===== config.mk =====
export PLATFORM = ihp-sg13g2
export DESIGN_NAME = uart_mem_loader
export DESIGN_NICKNAME = d
export VERILOG_FILES = /design/src/rtl/uart_mem_loader.sv
export SDC_FILE = /design/constraint.sdc
export NUM_CORES = 1
export LEC_CHECK = 0
export BUFFER_PORTS_ARGS = -buffer_cell sg13g2_buf_2
export CAP_MARGIN = 5
export CORE_ASPECT_RATIO = 0.6
export CORE_MARGIN = 22
export CORE_UTILIZATION = 40
export CTS_CLUSTER_SIZE = 5
export DETAILED_ROUTE_END_ITERATION = 8
export GPL_TIMING_DRIVEN = 0
export PLACE_DENSITY = 0.68
export REMOVE_ABC_BUFFERS = 1
export SLEW_MARGIN = 20
export SYNTH_ARGS = -nofsm -noshare
export SYNTH_HDL_FRONTEND = slang
export SYNTH_SLANG_ARGS = --single-unit
export TNS_END_PERCENT = 100

===== constraint.sdc =====
create_clock -name clk -period 4.09 [get_ports clk]
set_input_delay 0.409 -clock clk [delete_from_list [all_inputs] [get_ports clk]]
set_output_delay 0.409 -clock clk [all_outputs]
set_load 0.02 [all_outputs]

===== src/rtl/uart_mem_loader.sv =====
// uart_mem_loader: loads framed buart bytes into program memory and answers with a status byte
module uart_mem_loader #(
  parameter int ADDR_W = 9,
  parameter int TIMEOUT_CYCLES = 1200000
) (
  input  logic              clk,
  input  logic              reset,
  input  logic              rx_valid,
  input  logic [7:0]        rx_data,
  output logic              rx_rd,
  input  logic              tx_busy,
  output logic              tx_wr,
  output logic [7:0]        tx_data,
  output logic              mem_we,
  output logic [ADDR_W-1:0] mem_waddr,
  output logic [7:0]        mem_wdata,
  output logic              go,
  output logic              loading
);
  typedef enum logic [2:0] {
    S_IDLE, S_ADDR_HI, S_ADDR_LO, S_LEN, S_DATA, S_CHK, S_RESP_WAIT, S_RESP_END
  } state_t;
  state_t r_state, w_state;
  logic              r_rx_rd, w_rx_rd, r_tx_wr, w_tx_wr, r_we, w_we, r_go, w_go, w_acc;
  logic [7:0]        r_tx_data, w_tx_data, r_wdata, w_wdata, r_len, w_len, r_cnt, w_cnt, r_sum, w_sum;
  logic [ADDR_W-1:0] r_waddr, w_waddr, r_addr, w_addr;
`ifdef LOADER_TIMEOUT_EN
  localparam int TW = $clog2(TIMEOUT_CYCLES);
  logic [TW-1:0]     r_to, w_to;
  logic              w_counting;
`endif
  always_comb begin
    w_state   = r_state;
    w_tx_wr   = 1'b0;
    w_tx_data = r_tx_data;
    w_we      = 1'b0;
    w_waddr   = r_waddr;
    w_wdata   = r_wdata;
    w_go      = 1'b0;
    w_addr    = r_addr;
    w_len     = r_len;
    w_cnt     = r_cnt;
    w_sum     = r_sum;
    w_acc     = rx_valid && !r_rx_rd && r_state != S_RESP_WAIT && r_state != S_RESP_END;
    w_rx_rd   = w_acc;
    if (w_acc) begin
      case (r_state)
        S_IDLE: begin
          w_go      = rx_data == 8'h47;
          w_tx_data = w_go ? 8'h4B : r_tx_data;
          w_state   = rx_data == 8'h4C ? S_ADDR_HI : w_go ? S_RESP_WAIT : S_IDLE;
          w_sum     = 8'h00;
          w_cnt     = 8'h00;
        end
        S_ADDR_HI: begin
          w_addr  = ADDR_W'({rx_data, 8'h00});
          w_state = S_ADDR_LO;
        end
        S_ADDR_LO: begin
          w_addr  = (r_addr & ~ADDR_W'(8'hFF)) | ADDR_W'(rx_data);
          w_state = S_LEN;
        end
        S_LEN: begin
          w_len   = rx_data;
          w_state = S_DATA;
        end
        S_DATA: begin
          w_we    = 1'b1;
          w_waddr = r_addr;
          w_wdata = rx_data;
          w_addr  = r_addr + 1'b1;
          w_sum   = r_sum + rx_data;
          w_cnt   = r_cnt + 8'd1;
          w_state = w_cnt == r_len ? S_CHK : S_DATA;
        end
        S_CHK: begin
          w_tx_data = 8'(r_sum + rx_data) == 8'h00 ? 8'h4B : 8'h45;
          w_state   = S_RESP_WAIT;
        end
        default: ;
      endcase
    end
    if (r_state == S_RESP_WAIT && !tx_busy) begin
      w_tx_wr = 1'b1;
      w_state = S_RESP_END;
    end
    if (r_state == S_RESP_END)
      w_state = S_IDLE;
`ifdef LOADER_TIMEOUT_EN
    w_counting = r_state inside {S_ADDR_HI, S_ADDR_LO, S_LEN, S_DATA, S_CHK};
    w_to       = (w_acc || !w_counting) ? '0 : r_to + 1'b1;
    if (!w_acc && w_counting && r_to == TW'(TIMEOUT_CYCLES - 1)) begin
      w_tx_data = 8'h54;
      w_state   = S_RESP_WAIT;
    end
`endif
  end
  always_ff @(posedge clk or posedge reset) begin
    if (reset) begin
      r_state   <= S_IDLE;
      r_rx_rd   <= 1'b0;
      r_tx_wr   <= 1'b0;
      r_tx_data <= 8'h00;
      r_we      <= 1'b0;
      r_waddr   <= '0;
      r_wdata   <= 8'h00;
      r_go      <= 1'b0;
      r_addr    <= '0;
      r_len     <= 8'h00;
      r_cnt     <= 8'h00;
      r_sum     <= 8'h00;
`ifdef LOADER_TIMEOUT_EN
      r_to      <= '0;
`endif
    end else begin
      r_state   <= w_state;
      r_rx_rd   <= w_rx_rd;
      r_tx_wr   <= w_tx_wr;
      r_tx_data <= w_tx_data;
      r_we      <= w_we;
      r_waddr   <= w_waddr;
      r_wdata   <= w_wdata;
      r_go      <= w_go;
      r_addr    <= w_addr;
      r_len     <= w_len;
      r_cnt     <= w_cnt;
      r_sum     <= w_sum;
`ifdef LOADER_TIMEOUT_EN
      r_to      <= w_to;
`endif
    end
  end
  assign rx_rd     = r_rx_rd;
  assign tx_wr     = r_tx_wr;
  assign tx_data   = r_tx_data;
  assign mem_we    = r_we;
  assign mem_waddr = r_waddr;
  assign mem_wdata = r_wdata;
  assign go        = r_go;
  assign loading   = r_state != S_IDLE;
endmodule


===== ihp-sg13g2_excerpts/config.mk =====
# Excerpt of ihp-sg13g2/config.mk
# The design's config.mk overrides what is set with ?=.
export DONT_USE_CELLS += \
sg13g2_lgcp_1 \
sg13g2_sighold \
sg13g2_slgcp_1 \
sg13g2_dfrbp_2
export IO_PLACER_V ?= Metal2
export IO_PLACER_H ?= Metal3
export CORE_MARGIN ?= 17.5
export PLACE_DENSITY ?= 0.65
export MIN_ROUTING_LAYER    ?= Metal2
export MAX_ROUTING_LAYER    ?= Metal5

===== ihp-sg13g2_excerpts/tech.lef =====
# Excerpt of ihp-sg13g2/lef/sg13g2_tech.lef
LAYER Metal2
  TYPE ROUTING ;
  DIRECTION VERTICAL ;
  PITCH 0.48 ;
  WIDTH 0.20 ;
END Metal2
LAYER Metal3
  TYPE ROUTING ;
  DIRECTION HORIZONTAL ;
  PITCH 0.42 ;
  WIDTH 0.20 ;
END Metal3
LAYER Metal4
  TYPE ROUTING ;
  DIRECTION VERTICAL ;
  PITCH 0.48 ;
  WIDTH 0.20 ;
END Metal4
LAYER Metal5
  TYPE ROUTING ;
  DIRECTION HORIZONTAL ;
  PITCH 0.42 ;
  WIDTH 0.20 ;
END Metal5
# Excerpt of ihp-sg13g2/lef/sg13g2_stdcell.lef
SITE CoreSite
  CLASS CORE ;
  SIZE 0.48 BY 3.78 ;
END CoreSite

===== ihp-sg13g2_excerpts/setRC.tcl =====
# Excerpt of ihp-sg13g2/setRC.tcl
# kohm/um and pF/um, for estimates until the routed wires are extracted.
set_layer_rc -layer Metal2 -resistance 2.53519E-03 -capacitance 1.69121E-04
set_layer_rc -layer Metal3 -resistance 1.54329E-03 -capacitance 1.82832E-04
set_layer_rc -layer Metal4 -resistance 6.31424E-04 -capacitance 1.66454E-04
set_layer_rc -layer Metal5 -resistance 6.84051E-04 -capacitance 8.57431E-05
set_wire_rc -signal -resistance 2.07259E-03 -capacitance 1.73072E-04
set_wire_rc -clock -resistance 2.48603E-03 -capacitance 1.44812E-04

===== ihp-sg13g2_excerpts/cells.lib =====
/* An excerpt, not the whole library; the values are those that the flow read. It holds, for a
   selection of cell families, the type with the most instances after synthesis of run 1. It also
   covers part of the worst setup path after layout of run 1. Some of that path's arcs have their
   delay table, with only the index points near the path's slews and loads. Of an arc's conditions,
   only those that set its delay on the path are kept. Other cells, attributes and tables are
   omitted. */
/* ihp-sg13g2/lib/sg13g2_stdcell_typ_1p20V_25C.lib */
library (sg13g2_stdcell_typ_1p20V_25C) {
  delay_model : table_lookup;
  capacitive_load_unit (1,pf);
  leakage_power_unit : "1pW";
  time_unit : "1ns";
  voltage_unit : "1V";
  nom_temperature : 25;
  nom_voltage : 1.2;
  operating_conditions (sg13g2_stdcell_typ_1p20V_25C) {
    process : 1;
    temperature : 25;
    voltage : 1.2;
  }
  lu_table_template (TIMING_DELAY_7x7ds1) {
    variable_1 : input_net_transition;
    variable_2 : total_output_net_capacitance;
  }
  cell (sg13g2_buf_1) {
    area : 7.2576;
    cell_leakage_power : 110.317;
    pin (X) {
      direction : "output";
      function : "A";
      max_capacitance : 0.3;
      timing () {
        related_pin : "A";
        timing_sense : positive_unate;
        timing_type : combinational;
        cell_rise (TIMING_DELAY_7x7ds1) {
          index_1 ("0.0186, 0.0966, 0.174, 0.3294");
          index_2 ("0.001, 0.0234, 0.039, 0.0648, 0.108, 0.18");
          values ( \
            "0.0497009, 0.115315, 0.158891, 0.230819, 0.350969, 0.551218", \
            "0.0829743, 0.149228, 0.192875, 0.26469, 0.385024, 0.585176", \
            "0.103788, 0.170779, 0.214343, 0.286279, 0.406452, 0.606907", \
            "0.132908, 0.202704, 0.246186, 0.317797, 0.437829, 0.63809" \
          );
        }
      }
    }
    pin (A) {
      direction : "input";
      capacitance : 0.00226339;
    }
  }
  cell (sg13g2_dfrbpq_1) {
    area : 48.9888;
    cell_leakage_power : 510.516;
    pin (Q) {
      direction : "output";
      function : "IQ";
      max_capacitance : 0.3;
      timing () {
        related_pin : "CLK";
        timing_sense : non_unate;
        timing_type : rising_edge;
        cell_rise (TIMING_DELAY_7x7ds1) {
          index_1 ("0.0186, 0.0966");
          index_2 ("0.001, 0.0234, 0.039");
          values ( \
            "0.156312, 0.221556, 0.264872", \
            "0.193883, 0.259702, 0.303134" \
          );
        }
      }
    }
    pin (CLK) {
      direction : "input";
      capacitance : 0.00276968;
    }
    pin (D) {
      direction : "input";
      capacitance : 0.00141962;
    }
    pin (RESET_B) {
      direction : "input";
      capacitance : 0.00508666;
    }
    ff (IQ,IQN) {
      clear : "RESET_B'";
      clocked_on : "CLK";
      next_state : "D";
    }
  }
  cell (sg13g2_nand2_1) {
    area : 7.2576;
    pin (Y) {
      direction : "output";
      function : "!(A*B)";
      max_capacitance : 0.3;
      timing () {
        related_pin : "B";
        timing_sense : negative_unate;
        timing_type : combinational;
        cell_fall (TIMING_DELAY_7x7ds1) {
          index_1 ("0.0186, 0.0966, 0.174");
          index_2 ("0.001, 0.0234");
          values ( \
            "0.0350609, 0.128175", \
            "0.0596944, 0.16506", \
            "0.0739712, 0.196359" \
          );
        }
      }
    }
    pin (A) {
      direction : "input";
      capacitance : 0.00288593;
    }
    pin (B) {
      direction : "input";
      capacitance : 0.00297812;
    }
  }
  cell (sg13g2_o21ai_1) {
    area : 9.072;
    cell_leakage_power : 126.64;
    pin (Y) {
      direction : "output";
      function : "!((A1+A2)*B1)";
      max_capacitance : 0.3;
      timing () {
        related_pin : "B1";
        timing_sense : negative_unate;
        timing_type : combinational;
        when : "(!A1 * A2)";
        cell_fall (TIMING_DELAY_7x7ds1) {
          index_1 ("0.0186, 0.0966, 0.174");
          index_2 ("0.001, 0.0234, 0.039");
          values ( \
            "0.0305325, 0.125421, 0.189685", \
            "0.0513187, 0.164905, 0.230136", \
            "0.0623565, 0.198658, 0.268314" \
          );
        }
      }
    }
    pin (A1) {
      direction : "input";
      capacitance : 0.00337155;
    }
    pin (A2) {
      direction : "input";
      capacitance : 0.0033406;
    }
    pin (B1) {
      direction : "input";
      capacitance : 0.00320963;
    }
  }
}

# Cells and area after synthesis of run 1, for the excerpt's cell types
[synth_cell_usage] cell_type="dfrbpq_1" n=60 area_um2=2939.3
[synth_cell_usage] cell_type="o21ai_1" n=34 area_um2=308.4
[synth_cell_usage] cell_type="buf_1" n=29 area_um2=210.5
[synth_cell_usage] cell_type="nand2_1" n=26 area_um2=188.7
[synth_cell_usage] cell_type="other types (34)" n=268 area_um2=3094.5
[synth_cell_usage] cell_type="all cells" n=417 area_um2=6741.4

# Worst setup path after layout of run 1, arc by arc
# With extracted wires. A load is pins plus wire; the timer also models wire resistance, so a delay can differ from the table's value at that load.
[layout_launch] kind="register to register" launch_clock_arrival_ns=0.2966
[layout_arcs] cell_type="dfrbpq_1" pins="CLK -> Q" edges="rise -> rise" input_wire_delay_ns=0.0000 in_slew_ns=0.0264 fanout=2 load_pF=0.0093 cell_delay_ns=0.1841 out_arrival_ns=0.4808
[layout_arcs] cell_type="buf_1" pins="A -> X" edges="rise -> rise" input_wire_delay_ns=0.0001 in_slew_ns=0.0473 fanout=8 load_pF=0.0652 cell_delay_ns=0.2432 out_arrival_ns=0.7240
[layout_arcs] cell_type="buf_1" pins="A -> X" edges="rise -> rise" input_wire_delay_ns=0.0003 in_slew_ns=0.2695 fanout=4 load_pF=0.0190 cell_delay_ns=0.1768 out_arrival_ns=0.9012
[layout_arcs] cell_type="buf_1" pins="A -> X" edges="rise -> rise" input_wire_delay_ns=0.0001 in_slew_ns=0.0883 fanout=8 load_pF=0.0364 cell_delay_ns=0.1817 out_arrival_ns=1.0830
[layout_arcs] cell_type="nand2_1" pins="A -> Y" edges="rise -> fall" input_wire_delay_ns=0.0006 in_slew_ns=0.1539 fanout=4 load_pF=0.0186 cell_delay_ns=0.1640 out_arrival_ns=1.2476
[layout_arcs] cell_type="buf_1" pins="A -> X" edges="fall -> fall" input_wire_delay_ns=0.0001 in_slew_ns=0.1388 fanout=8 load_pF=0.0504 cell_delay_ns=0.2136 out_arrival_ns=1.4613
[layout_arcs] cell_type="o21ai_1" pins="B1 -> Y" edges="fall -> rise" input_wire_delay_ns=0.0002 in_slew_ns=0.1608 fanout=1 load_pF=0.0036 cell_delay_ns=0.0737 out_arrival_ns=1.5352
[layout_arcs] cell_type="nand2_1" pins="B -> Y" edges="rise -> fall" input_wire_delay_ns=0.0000 in_slew_ns=0.0838 fanout=3 load_pF=0.0139 cell_delay_ns=0.1150 out_arrival_ns=1.6503
[layout_arcs] cell_type="buf_1" pins="A -> X" edges="fall -> fall" input_wire_delay_ns=0.0001 in_slew_ns=0.1386 fanout=8 load_pF=0.0374 cell_delay_ns=0.1849 out_arrival_ns=1.8353
[layout_arcs] cell_type="buf_1" pins="A -> X" edges="fall -> fall" input_wire_delay_ns=0.0007 in_slew_ns=0.1218 fanout=8 load_pF=0.0387 cell_delay_ns=0.1831 out_arrival_ns=2.0190
[layout_arcs] cell_type="o21ai_1" pins="A1 -> Y" edges="fall -> rise" input_wire_delay_ns=0.0006 in_slew_ns=0.1253 fanout=1 load_pF=0.0050 cell_delay_ns=0.1312 out_arrival_ns=2.1508
[layout_arcs] cell_type="o21ai_1" pins="B1 -> Y" edges="rise -> fall" input_wire_delay_ns=0.0000 in_slew_ns=0.0914 fanout=1 load_pF=0.0047 cell_delay_ns=0.0685 out_arrival_ns=2.2193
[layout_capture] arrival_time_ns=2.2193 t_required_ns=4.2531 slack_ns=2.0337

==> results of run 1 <==
## worst min-delay path, delay by kind of cell (launching register included)
family / cells / cell delay (ns)
AND/OR/NAND/NOR: 1 / 0.04
flip-flops: 1 / 0.17
AO/OA/AOI/OAI: 1 / 0.04
## cell type report
| type | count | area (µm²) |
|---|---|---|
| Clock inverter | 4 | 21.77 |
| Timing Repair Buffer | 84 | 678.6 |
| Tie cell | 3 | 21.77 |
| Sequential cell | 60 | 2939 |
| Inverter | 24 | 132.5 |
| Clock buffer | 17 | 749.3 |
| Fill cell | 972 | 8805 |
| Multi-Input combinational cell | 289 | 3115 |
## logic make-up after synthesis
kind of cell    share of synthesized area [%]
compound gates                          15.79
xor+xnor                                3.230
buf+inv                                 10.09
flops                                   43.60
mux                                     7.859
other cells                            0.1077
simple gates                            19.32
## through the flow
| step | instance area, µm² | utilization (%) | power (µW) |
|---|---|---|---|
| final | 7659 | 46.52 | 2737 |
| after global routing | 7659 | 46.52 | 2859 |
| after CTS | 7659 | 46.52 | 2743 |
| after detailed placement | 6887 | 41.83 | 1922 |
| after global placement | 6554 | 39.81 | 1847 |
| after floorplan | 6209 | - | 1662 |
## power by group
group / internal (µW) / switching, µW
Sequential: 1080 / 109
Clock: 587 / 226
Combinational: 326 / 407
## synthesized netlist by cell type, drive strengths merged
| cell type | n |
|---|---|
| xnor2 | 9 |
| mux2 | 29 |
| a221oi | 6 |
| or3 | 3 |
| or2 | 12 |
| dfrbpq | 60 |
| nor2 | 29 |
| a21oi | 19 |
| tielo | 1 |
| xor2 | 6 |
| nand4 | 7 |
| and3 | 3 |
| nand3 | 6 |
| nand2b | 6 |
| nor4 | 6 |
| a22oi | 23 |
| a21o | 19 |
| and2 | 12 |
| and4 | 3 |
| inv | 24 |
| o21ai | 34 |
| nand3b | 3 |
| nor2b | 11 |
| nand2 | 27 |
| buf | 43 |
| nor3 | 15 |
| or4 | 1 |
## layout by cell type, fill, tap and decap left out, drive strengths merged, types with 6 or more instances in the layout
master  netlist  final
buf          43    101
dfrbpq       60     60
o21ai        34     34
nor2         29     29
mux2         29     29
inv          24     28
nand2        27     27
a22oi        23     23
a21o         19     19
a21oi        19     19
nor3         15     15
and2         12     12
or2          12     12
nor2b        11     11
xnor2         9      9
nand4         7      7
nor4          6      6
nand2b        6      6
nand3         6      6
a221oi        6      6
xor2          6      6
## worst min-delay path by stage
stage,startpoint,to,slack [ns],cells after the start
detailed placement,mem_waddr[4],mem_waddr[4],0.28,2
global route,mem_waddr[0],mem_waddr[0],0.31,2
global placement,mem_wdata[6],mem_wdata[6],0.27,2
finish,mem_waddr[0],mem_waddr[0],0.29,2
floorplan,r_addr[6],r_addr[6],0.29,2
CTS,mem_waddr[0],mem_waddr[0],0.28,2
## state kept, by name, summed over array words and instances, names as in the netlist, 3 cells and up
| signal | count |
|---|---|
| mem_waddr | 9 |
| mem_wdata | 8 |
| r_addr | 9 |
| r_state | 3 |
| r_cnt | 8 |
| r_sum | 8 |
| r_len | 8 |
| tx_data | 3 |
## per-layer routing
| layer | wire length, µm | global-route usage, % | up-vias | part of all wire [%] |
|---|---|---|---|---|
| Metal2 | 6473 | 13.64 | 1480 | 47 |
| Metal3 | 6949 | 11.19 | 82 | 50 |
| Metal5 | 0 | 0 | - | 0 |
| Metal4 | 344 | 0.04333 | 0 | 2.5 |
| Metal1 | - | - | 1617 | - |
==> results.sh, run 1 <==
export IMPL_preCtsSetupSlack_ns=1.940
export IMPL_max_freq_mhz=486.3
export IMPL_critical_path_reg2reg_startpoint="r_state[2]"
export IMPL_drtAntennaViolNets=0
export IMPL_tightest_slew_ns=0.7608
export IMPL_chipHeight_um=144.6
export IMPL_yosys_warnings=1
export IMPL_ctsRootBufferMaster="sg13g2_buf_8"
export IMPL_cts_tree="built"
export IMPL_timing_final_ws_setup_ns=2.034
export IMPL_layout_cells_non_filler=481
export IMPL_path_delay_family="buffers and inverters"
export IMPL_crit_path_max_fanout=8
export IMPL_wire_length_of_the_first_global_routing_pass_mm=21.43
export IMPL_synth_seq_cells=60
export IMPL_initial_core_util_pct=40.95
export IMPL_timing_clock_skew_ns=0.008280
export IMPL_pin_count_of_the_biggest_net_entering_global_routing=17
export IMPL_period_share_pct=50.28
export IMPL_synth_top_area_share_pct=43.60
export IMPL_worst_hold_slack_ns=0.2875
export IMPL_via_count=3179
export IMPL_globalRouteOverflowTotal=0
export IMPL_placeableCoreArea_um2=16460
export IMPL_netlist_area_um2=6742
export IMPL_cellLeakagePower_uw=0.5985
export IMPL_die_area_um2=30590
export IMPL_syn2layout_area_growth_pct=13.59
export IMPL_io_buffer_count=38
export IMPL_cp_data_arrival_time_ns=2.22
export IMPL_finalSetupViolCount=0
export IMPL_cts_hold_buffers_added=0
export IMPL_route_detailed_wl_per_inst_um=28.62
export IMPL_violations_in_the_final_reports="fanout limit"
export IMPL_r2r_worst_path_cells=11
export IMPL_hpwl_mm=10.43
export IMPL_numPlacedInstances=460
export IMPL_worstReg2RegEnd="r_addr[4]"
export IMPL_clock_sinks=60
export IMPL_ff2ff_setup_slack_ns=2.03
export IMPL_finalNetCount=491
export IMPL_critical_path_endpoint="r_addr[4]"
export IMPL_post_cts_sizing=0
export IMPL_antenna_diode_count=0
export IMPL_clock_tree_htree_level_count=4
export IMPL_worst_path_max_delay_cell="sg13g2_buf_1"
export IMPL_numCtsBuffers=17
export IMPL_cap_violations=0
export IMPL_crit_path_cell_trace="buf_1, buf_1, buf_1, nand2_1, buf_1, o21ai_1, nand2_1, buf_1, buf_1, o21ai_1, o21ai_1"
export IMPL_drt_drc_violations_left=0
export IMPL_finalWeightedCongestion=0.5283
export IMPL_firstDrtPassIters=4
export IMPL_first_global_vias=3202
export IMPL_path_depth=11
export IMPL_setup_repair_after_global_routing_missed_its_margin="false"
export IMPL_worst_setup_path_startpoint="r_state[2]"
export IMPL_final_critical_path_time_including_i_o_delays_and_setup_ns=2.056
export IMPL_timing_critical_path_buf_inv=6
export IMPL_start_kind="flop"
export IMPL_dieWidth_um=211.6
export IMPL_synth_yosys_seq_area_share_pct=43.60
export IMPL_synth_area_per_cell_um2=16.17
export IMPL_path_common_cell="sg13g2_buf_1"
export IMPL_worst_ir_drop_vdd_uv=5942
export IMPL_maxSlewViolCount=0
export IMPL_power_density_nw_per_um2=357.4
export IMPL_detail_route_vias_per_cell=6.609
export IMPL_cts_repair_timing_setup_buffer_count=0
export IMPL_final_hold_violation_count=0
export IMPL_outcome="finished, violations left"
export IMPL_tap_cells=0
export IMPL_synthesis_instances=417
export IMPL_worstPathRequired_ns=4.25
export IMPL_worst_setup_hold_path_clk_slew_ns=0.03
export IMPL_core_rowCount=26
export IMPL_top_level_ports=42
export IMPL_antenna_found_initial=0
export IMPL_max_slew_margin_pct=69.66
export IMPL_path_class="reg2reg"
export IMPL_slowest_delay_ns=0.24
export IMPL_yosys_top_cells_area="sg13g2_dfrbpq_1, sg13g2_mux2_1, sg13g2_o21ai_1"
export IMPL_netlist_cell_type_count=38
export IMPL_fanout_violations=1
export IMPL_final_layout_size_suffix_gt1_share_pct=14.14
export IMPL_post_synth_top_area_cell="sg13g2_dfrbpq_1"
export IMPL_worst_setup_path_end_kind="flop"
export IMPL_groute_usage_overall_pct=6.165
export IMPL_drt_iter0_markers=202
export IMPL_worst_hold_path_type="reg2reg"
export IMPL_final_setup_tns_ns=0
export IMPL_ctsLongestPathBuffers=2
export IMPL_clk_latency_ns=0.30
export IMPL_total_detailed_routing_wirelength_mm=13.77
(Power assumes the default switching activity.)
==> run 2: changes to the inputs <==
Settings changed: PLACE_DENSITY 0.68 to 0.7.
Clock period 4.09 ns to 1.69 ns, I/O delays scaled along.
==> run 2 against run 1 <==
The flow still finishes with violations (fanout limit). Critical endpoint is now tx_data[2]. Combinational power rose by 150%. Final cell count rose by 0.62%. Largest power group unchanged. Clock power rose by 140%. Routed wire length rose by 1.5%.
==> results.sh, run 2 (same netlist as run 1, synthesis figures left out) <==
export IMPL_sequential_cell_area_um2=2939
export IMPL_drt_iter0_markers=248
export IMPL_drt_drc_violations_left=0
export IMPL_clock_sinks=60
export IMPL_clock_tree_htree_level_count=4
export IMPL_groute_usage_overall_pct=6.190
export IMPL_finalSetupViolCount=0
export IMPL_start_kind="flop"
export IMPL_finalWeightedCongestion=0.5278
export IMPL_placedInstanceArea_um2=6895
export IMPL_initial_core_util_pct=40.95
export IMPL_antenna_found_initial=0
export IMPL_r2r_worst_path_cells=7
export IMPL_finalNetCount=494
export IMPL_n_fill_cell=961
export IMPL_drtAntennaViolNets=0
export IMPL_via_count=3206
export IMPL_final_hold_violation_count=0
export IMPL_ctsLongestPathBuffers=2
export IMPL_ff2ff_setup_slack_ns=0.11
export IMPL_timing_final_ws_setup_ns=0.1053
export IMPL_die_area_um2=30590
export IMPL_worstHoldEndpoint="r_addr[5]"
export IMPL_worstReg2RegEnd="tx_data[2]"
export IMPL_total_detailed_routing_wirelength_mm=13.97
export IMPL_chipHeight_um=144.6
export IMPL_io_buffer_count=38
export IMPL_power_density_nw_per_um2=864.2
export IMPL_final_layout_size_suffix_gt1_share_pct=15.08
export IMPL_worst_hold_path_type="in2reg"
export IMPL_setup_repair_after_global_routing_missed_its_margin="true"
export IMPL_max_slew_margin_pct=70.70
export IMPL_detail_route_vias_per_cell=6.624
export IMPL_commonest_cells_after_routing_fill_and_taps_aside="sg13g2_dfrbpq_1, sg13g2_buf_1, sg13g2_buf_2"
export IMPL_syn2layout_area_growth_pct=14.07
export IMPL_worstPathRequired_ns=1.86
export IMPL_stdcell_area_um2=7691
export IMPL_wl_metal4_um=627
export IMPL_placeableCoreArea_um2=16460
export IMPL_cellLeakagePower_uw=0.5996
export IMPL_fanout_violations=1
export IMPL_ctsRootBufferMaster="sg13g2_buf_8"
export IMPL_cap_violations=0
export IMPL_top_level_ports=42
export IMPL_worst_setup_path_end_kind="flop"
export IMPL_final_critical_path_time_including_i_o_delays_and_setup_ns=1.585
export IMPL_wl_metal3_mm=6.953
export IMPL_holdCritStartpoint="rx_data[5]"
export IMPL_worst_hold_slack_ns=0.1067
export IMPL_hold_path_cell_count=3
export IMPL_crit_path_max_fanout=8
export IMPL_numCtsBuffers=17
export IMPL_wirelength_metal2_mm=6.391
export IMPL_wire_length_of_the_first_global_routing_pass_mm=21.56
export IMPL_cts_tree="built"
export IMPL_worst_ir_drop_vdd_uv=12110
export IMPL_final_core_util_pct=46.72
export IMPL_pin_count_of_the_biggest_net_entering_global_routing=17
export IMPL_timing_clock_skew_ns=0.01354
export IMPL_hpwl_mm=10.66
export IMPL_firstDrtPassIters=4
export IMPL_globalRouteOverflowTotal=0
export IMPL_layout_commonest_cell="sg13g2_dfrbpq_1"
export IMPL_max_freq_mhz=631.1
export IMPL_route_detailed_wl_per_inst_um=28.87
export IMPL_first_global_vias=3209
export IMPL_preCtsSetupSlack_ns=-0.2521
export IMPL_worst_setup_hold_path_clk_slew_ns=0.03
export IMPL_cp_data_arrival_time_ns=1.75
export IMPL_outcome="finished, violations left"
export IMPL_tap_cells=0
export IMPL_path_class="reg2reg"
export IMPL_core_rowCount=26
export IMPL_period_share_pct=93.77
export IMPL_antenna_diode_count=0
export IMPL_tightest_slew_ns=0.7347
export IMPL_critical_path_reg2reg_startpoint="r_state[2]"
export IMPL_clk_latency_ns=0.29
export IMPL_multi_input_comb_area_um2=3119
export IMPL_maxSlewViolCount=0
export IMPL_violations_in_the_final_reports="fanout limit"
export IMPL_dieWidth_um=211.6
-- run 2: cell type report --
class | instances | share of cell area (%)
sequential | 60 | 38.22
inverter | 24 | 1.722
timing repair buffer | 87 | 9.200
clock inverter | 4 | 0.2831
tie | 3 | 0.2831
clock buffer | 17 | 9.743
multi-input combinational | 289 | 40.55
-- run 2: worst max-delay path, cell delays in order, from the launching register on --
cell and delay (ns):
sg13g2_dfrbpq_1 0.18, sg13g2_buf_1 0.22, sg13g2_buf_1 0.24, sg13g2_inv_2 0.12, sg13g2_nor4_1 0.23, sg13g2_and3_1 0.17
sg13g2_nand4_1 0.17, sg13g2_nor2b_1 0.11
-- run 2: power by group --
group	switching, µW	internal (µW)
logic	1010	803
registers	258	2620
clock network	536	1420
-- run 2: per-stage QoR --
step                      total power (µW)  setup TNS [ns]  cells
after floorplan                       4021               0    376
after global placement                4466          -23.26    414
after detailed placement              4661         -0.8117    461
after CTS                             6652               0    482
after global routing                  6939        -0.03616    484
final                                 6647               0    484
-- run 2: worst max path at each step --
stage / depth (start not counted) / to / slack (ns) / from
2_1_floorplan: 5 / r_addr[1] / 0.18 / r_state[2]
3_3_place_gp: 5 / r_addr[2] / -0.38 / r_state[2]
3_5_place_dp: 10 / tx_data[2] / -0.25 / rx_data[0]
4_1_cts: 8 / tx_data[2] / 0.0006 / r_sum[1]
5_1_grt: 9 / tx_data[2] / -0.04 / r_sum[1]
6_report: 7 / tx_data[2] / 0.11 / r_state[2]
-- run 2: layer usage --
metal	vias to the layer above	share of wire (%)	GRT usage (%)
Metal4	0	4.5	0.1011
Metal5	-	0	0
Metal3	115	50	11.28
Metal2	1478	46	13.58
Metal1	1613	-	-
-- run 2: repair_timing --
| item | in CTS | in global routing |
|---|---|---|
| pin swaps | 1 | 1 |
| setup buffers | 0 | 2 |
| gates resized for setup | 0 | 4 |
| endpoints found under the setup margin | 1 | 15 |
| hold buffers | 0 | 0 |
==> run 3: changes to the inputs <==
Settings changed: PLACE_DENSITY 0.7 to 0.64.
==> run 3 against run 2 <==
The flow still finishes with violations (fanout limit). Sequential cell count stayed put. Clock power hardly changed. Combinational power barely moved. Routed wire length shrank 3.3%. Total power about the same. Highest routed layer unchanged.
==> results.sh, run 3 (same netlist as run 1, synthesis figures left out) <==
export IMPL_outcome="finished, violations left"
export IMPL_violations_in_the_final_reports="fanout limit"
export IMPL_clk_latency_ns=0.30
export IMPL_preCtsSetupSlack_ns=-0.5578
export IMPL_hold_path_cell_count=3
export IMPL_chipHeight_um=144.6
export IMPL_period_share_pct=93.25
export IMPL_commonest_cells_after_routing_fill_and_taps_aside="sg13g2_dfrbpq_1, sg13g2_buf_2, sg13g2_buf_1"
export IMPL_io_buffer_count=38
export IMPL_ctsLongestPathBuffers=2
export IMPL_slowest_delay_ns=0.27
export IMPL_timing_final_ws_setup_ns=0.1141
export IMPL_max_slew_margin_pct=69.56
export IMPL_timing_critical_path_buf_inv=0
export IMPL_path_delay_family="simple AND/OR/NAND/NOR gates"
export IMPL_cts_tree="built"
export IMPL_holdCritStartpoint="rx_data[5]"
export IMPL_worst_hold_path_type="in2reg"
export IMPL_setup_repair_after_global_routing_missed_its_margin="false"
export IMPL_finalNetCount=492
export IMPL_clock_sinks=60
export IMPL_clock_tree_htree_level_count=4
export IMPL_core_rowCount=26
export IMPL_final_layout_size_suffix_gt1_share_pct=16.18
export IMPL_worst_setup_path_end_kind="flop"
export IMPL_placeableCoreArea_um2=16460
export IMPL_drt_iter0_markers=257
export IMPL_top_level_ports=42
export IMPL_max_freq_mhz=634.6
export IMPL_via_count=3124
export IMPL_antenna_diode_count=0
export IMPL_syn2layout_area_growth_pct=14.26
export IMPL_layout_commonest_cell="sg13g2_dfrbpq_1"
export IMPL_worst_hold_slack_ns=0.1031
export IMPL_timing_clock_skew_ns=0.007674
export IMPL_cellLeakagePower_uw=0.5983
export IMPL_ctsRootBufferMaster="sg13g2_buf_8"
export IMPL_final_critical_path_time_including_i_o_delays_and_setup_ns=1.576
export IMPL_fanout_violations=1
export IMPL_worstReg2RegEnd="tx_data[2]"
export IMPL_drtAntennaViolNets=0
export IMPL_final_setup_tns_ns=0
export IMPL_worstHoldEndpoint="r_addr[5]"
export IMPL_hpwl_mm=10.26
export IMPL_globalRouteOverflowTotal=0
export IMPL_cap_violations=0
export IMPL_worst_ir_drop_vdd_uv=23170
export IMPL_final_hold_violation_count=0
export IMPL_path_class="reg2reg"
export IMPL_wire_length_of_the_first_global_routing_pass_mm=20.92
export IMPL_drt_drc_violations_left=0
export IMPL_initial_core_util_pct=40.95
export IMPL_antenna_found_initial=0
export IMPL_finalWeightedCongestion=0.5288
export IMPL_tightest_slew_ns=0.7632
export IMPL_tap_cells=0
export IMPL_maxSlewViolCount=0
export IMPL_ff2ff_setup_slack_ns=0.11
export IMPL_worst_path_max_delay_cell="sg13g2_nor4_1"
export IMPL_worstPathRequired_ns=1.86
export IMPL_worst_setup_hold_path_clk_slew_ns=0.03
export IMPL_finalSetupViolCount=0
export IMPL_cp_data_arrival_time_ns=1.75
export IMPL_crit_path_cell_trace="nand2b_1, nor2_2, nand2_1, nor4_1, and3_1, nand4_1, nor2b_1"
export IMPL_dieWidth_um=211.6
export IMPL_power_density_nw_per_um2=863.3
export IMPL_numCtsBuffers=17
export IMPL_pin_count_of_the_biggest_net_entering_global_routing=17
export IMPL_detail_route_vias_per_cell=6.481
export IMPL_critical_path_reg2reg_startpoint="rx_rd"
export IMPL_firstDrtPassIters=4
export IMPL_die_area_um2=30590
export IMPL_total_detailed_routing_wirelength_mm=13.51
export IMPL_crit_path_max_fanout=6
export IMPL_start_kind="flop"
export IMPL_r2r_worst_path_cells=7
export IMPL_groute_usage_overall_pct=6.054
export IMPL_route_detailed_wl_per_inst_um=28.02
export IMPL_first_global_vias=3210
-- run 3: metrics by stage --
stage	total power, µW	cell area [µm²]	utilization (%)	std cells
detailed placement	4651	6887	41.83	460
floorplan	4021	6209	-	376
finish	6651	7704	46.79	482
global route	6957	7704	46.79	482
CTS	6657	7680	46.65	481
global placement	4482	6554	39.81	414
-- run 3: worst register-to-register path, delay by kind of cell, from the launching register on --
kind | cells | stage delay [ns]
flops | 1 | 0.18
simple gates | 7 | 1.28
-- run 3: worst max path at each step --
stage / from / depth (start not counted) / endpoint / slack [ns]
global placement: r_state[2] / 5 / r_addr[4] / -0.41
global route: r_sum[1] / 9 / tx_data[2] / 0.02
finish: rx_rd / 7 / tx_data[2] / 0.11
floorplan: r_state[2] / 5 / r_addr[1] / 0.18
CTS: r_state[2] / 11 / r_addr[4] / 0.03
detailed placement: r_state[2] / 12 / r_addr[4] / -0.56
-- run 3: what timing repair did --
action | CTS | global route
gates resized for setup | 8 | 4
hold buffers | 0 | 0
setup buffers | 1 | 1
pin swaps | 0 | 1
setup endpoints to repair | 36 | 15
-- run 3: report_power, final --
part	switching [µW]	internal, µW
clock network	547	1420
logic	991	819
registers	252	2620
total	1790	4860
-- run 3: cell type report --
type                            count  area (µm²)
Fill cell                         956        8760
Multi-Input combinational cell    289        3123
Sequential cell                    60        2941
Clock buffer                       17       749.3
Timing Repair Buffer               85       714.9
Inverter                           24       132.5
Clock inverter                      4       21.77
Tie cell                            3       21.77
-- run 3: per-layer routing --
layer   wire length [µm]  GRT usage, %
Metal5                 0             0
Metal4               374       0.08667
Metal2              5974         12.52
Metal3              7156         11.62
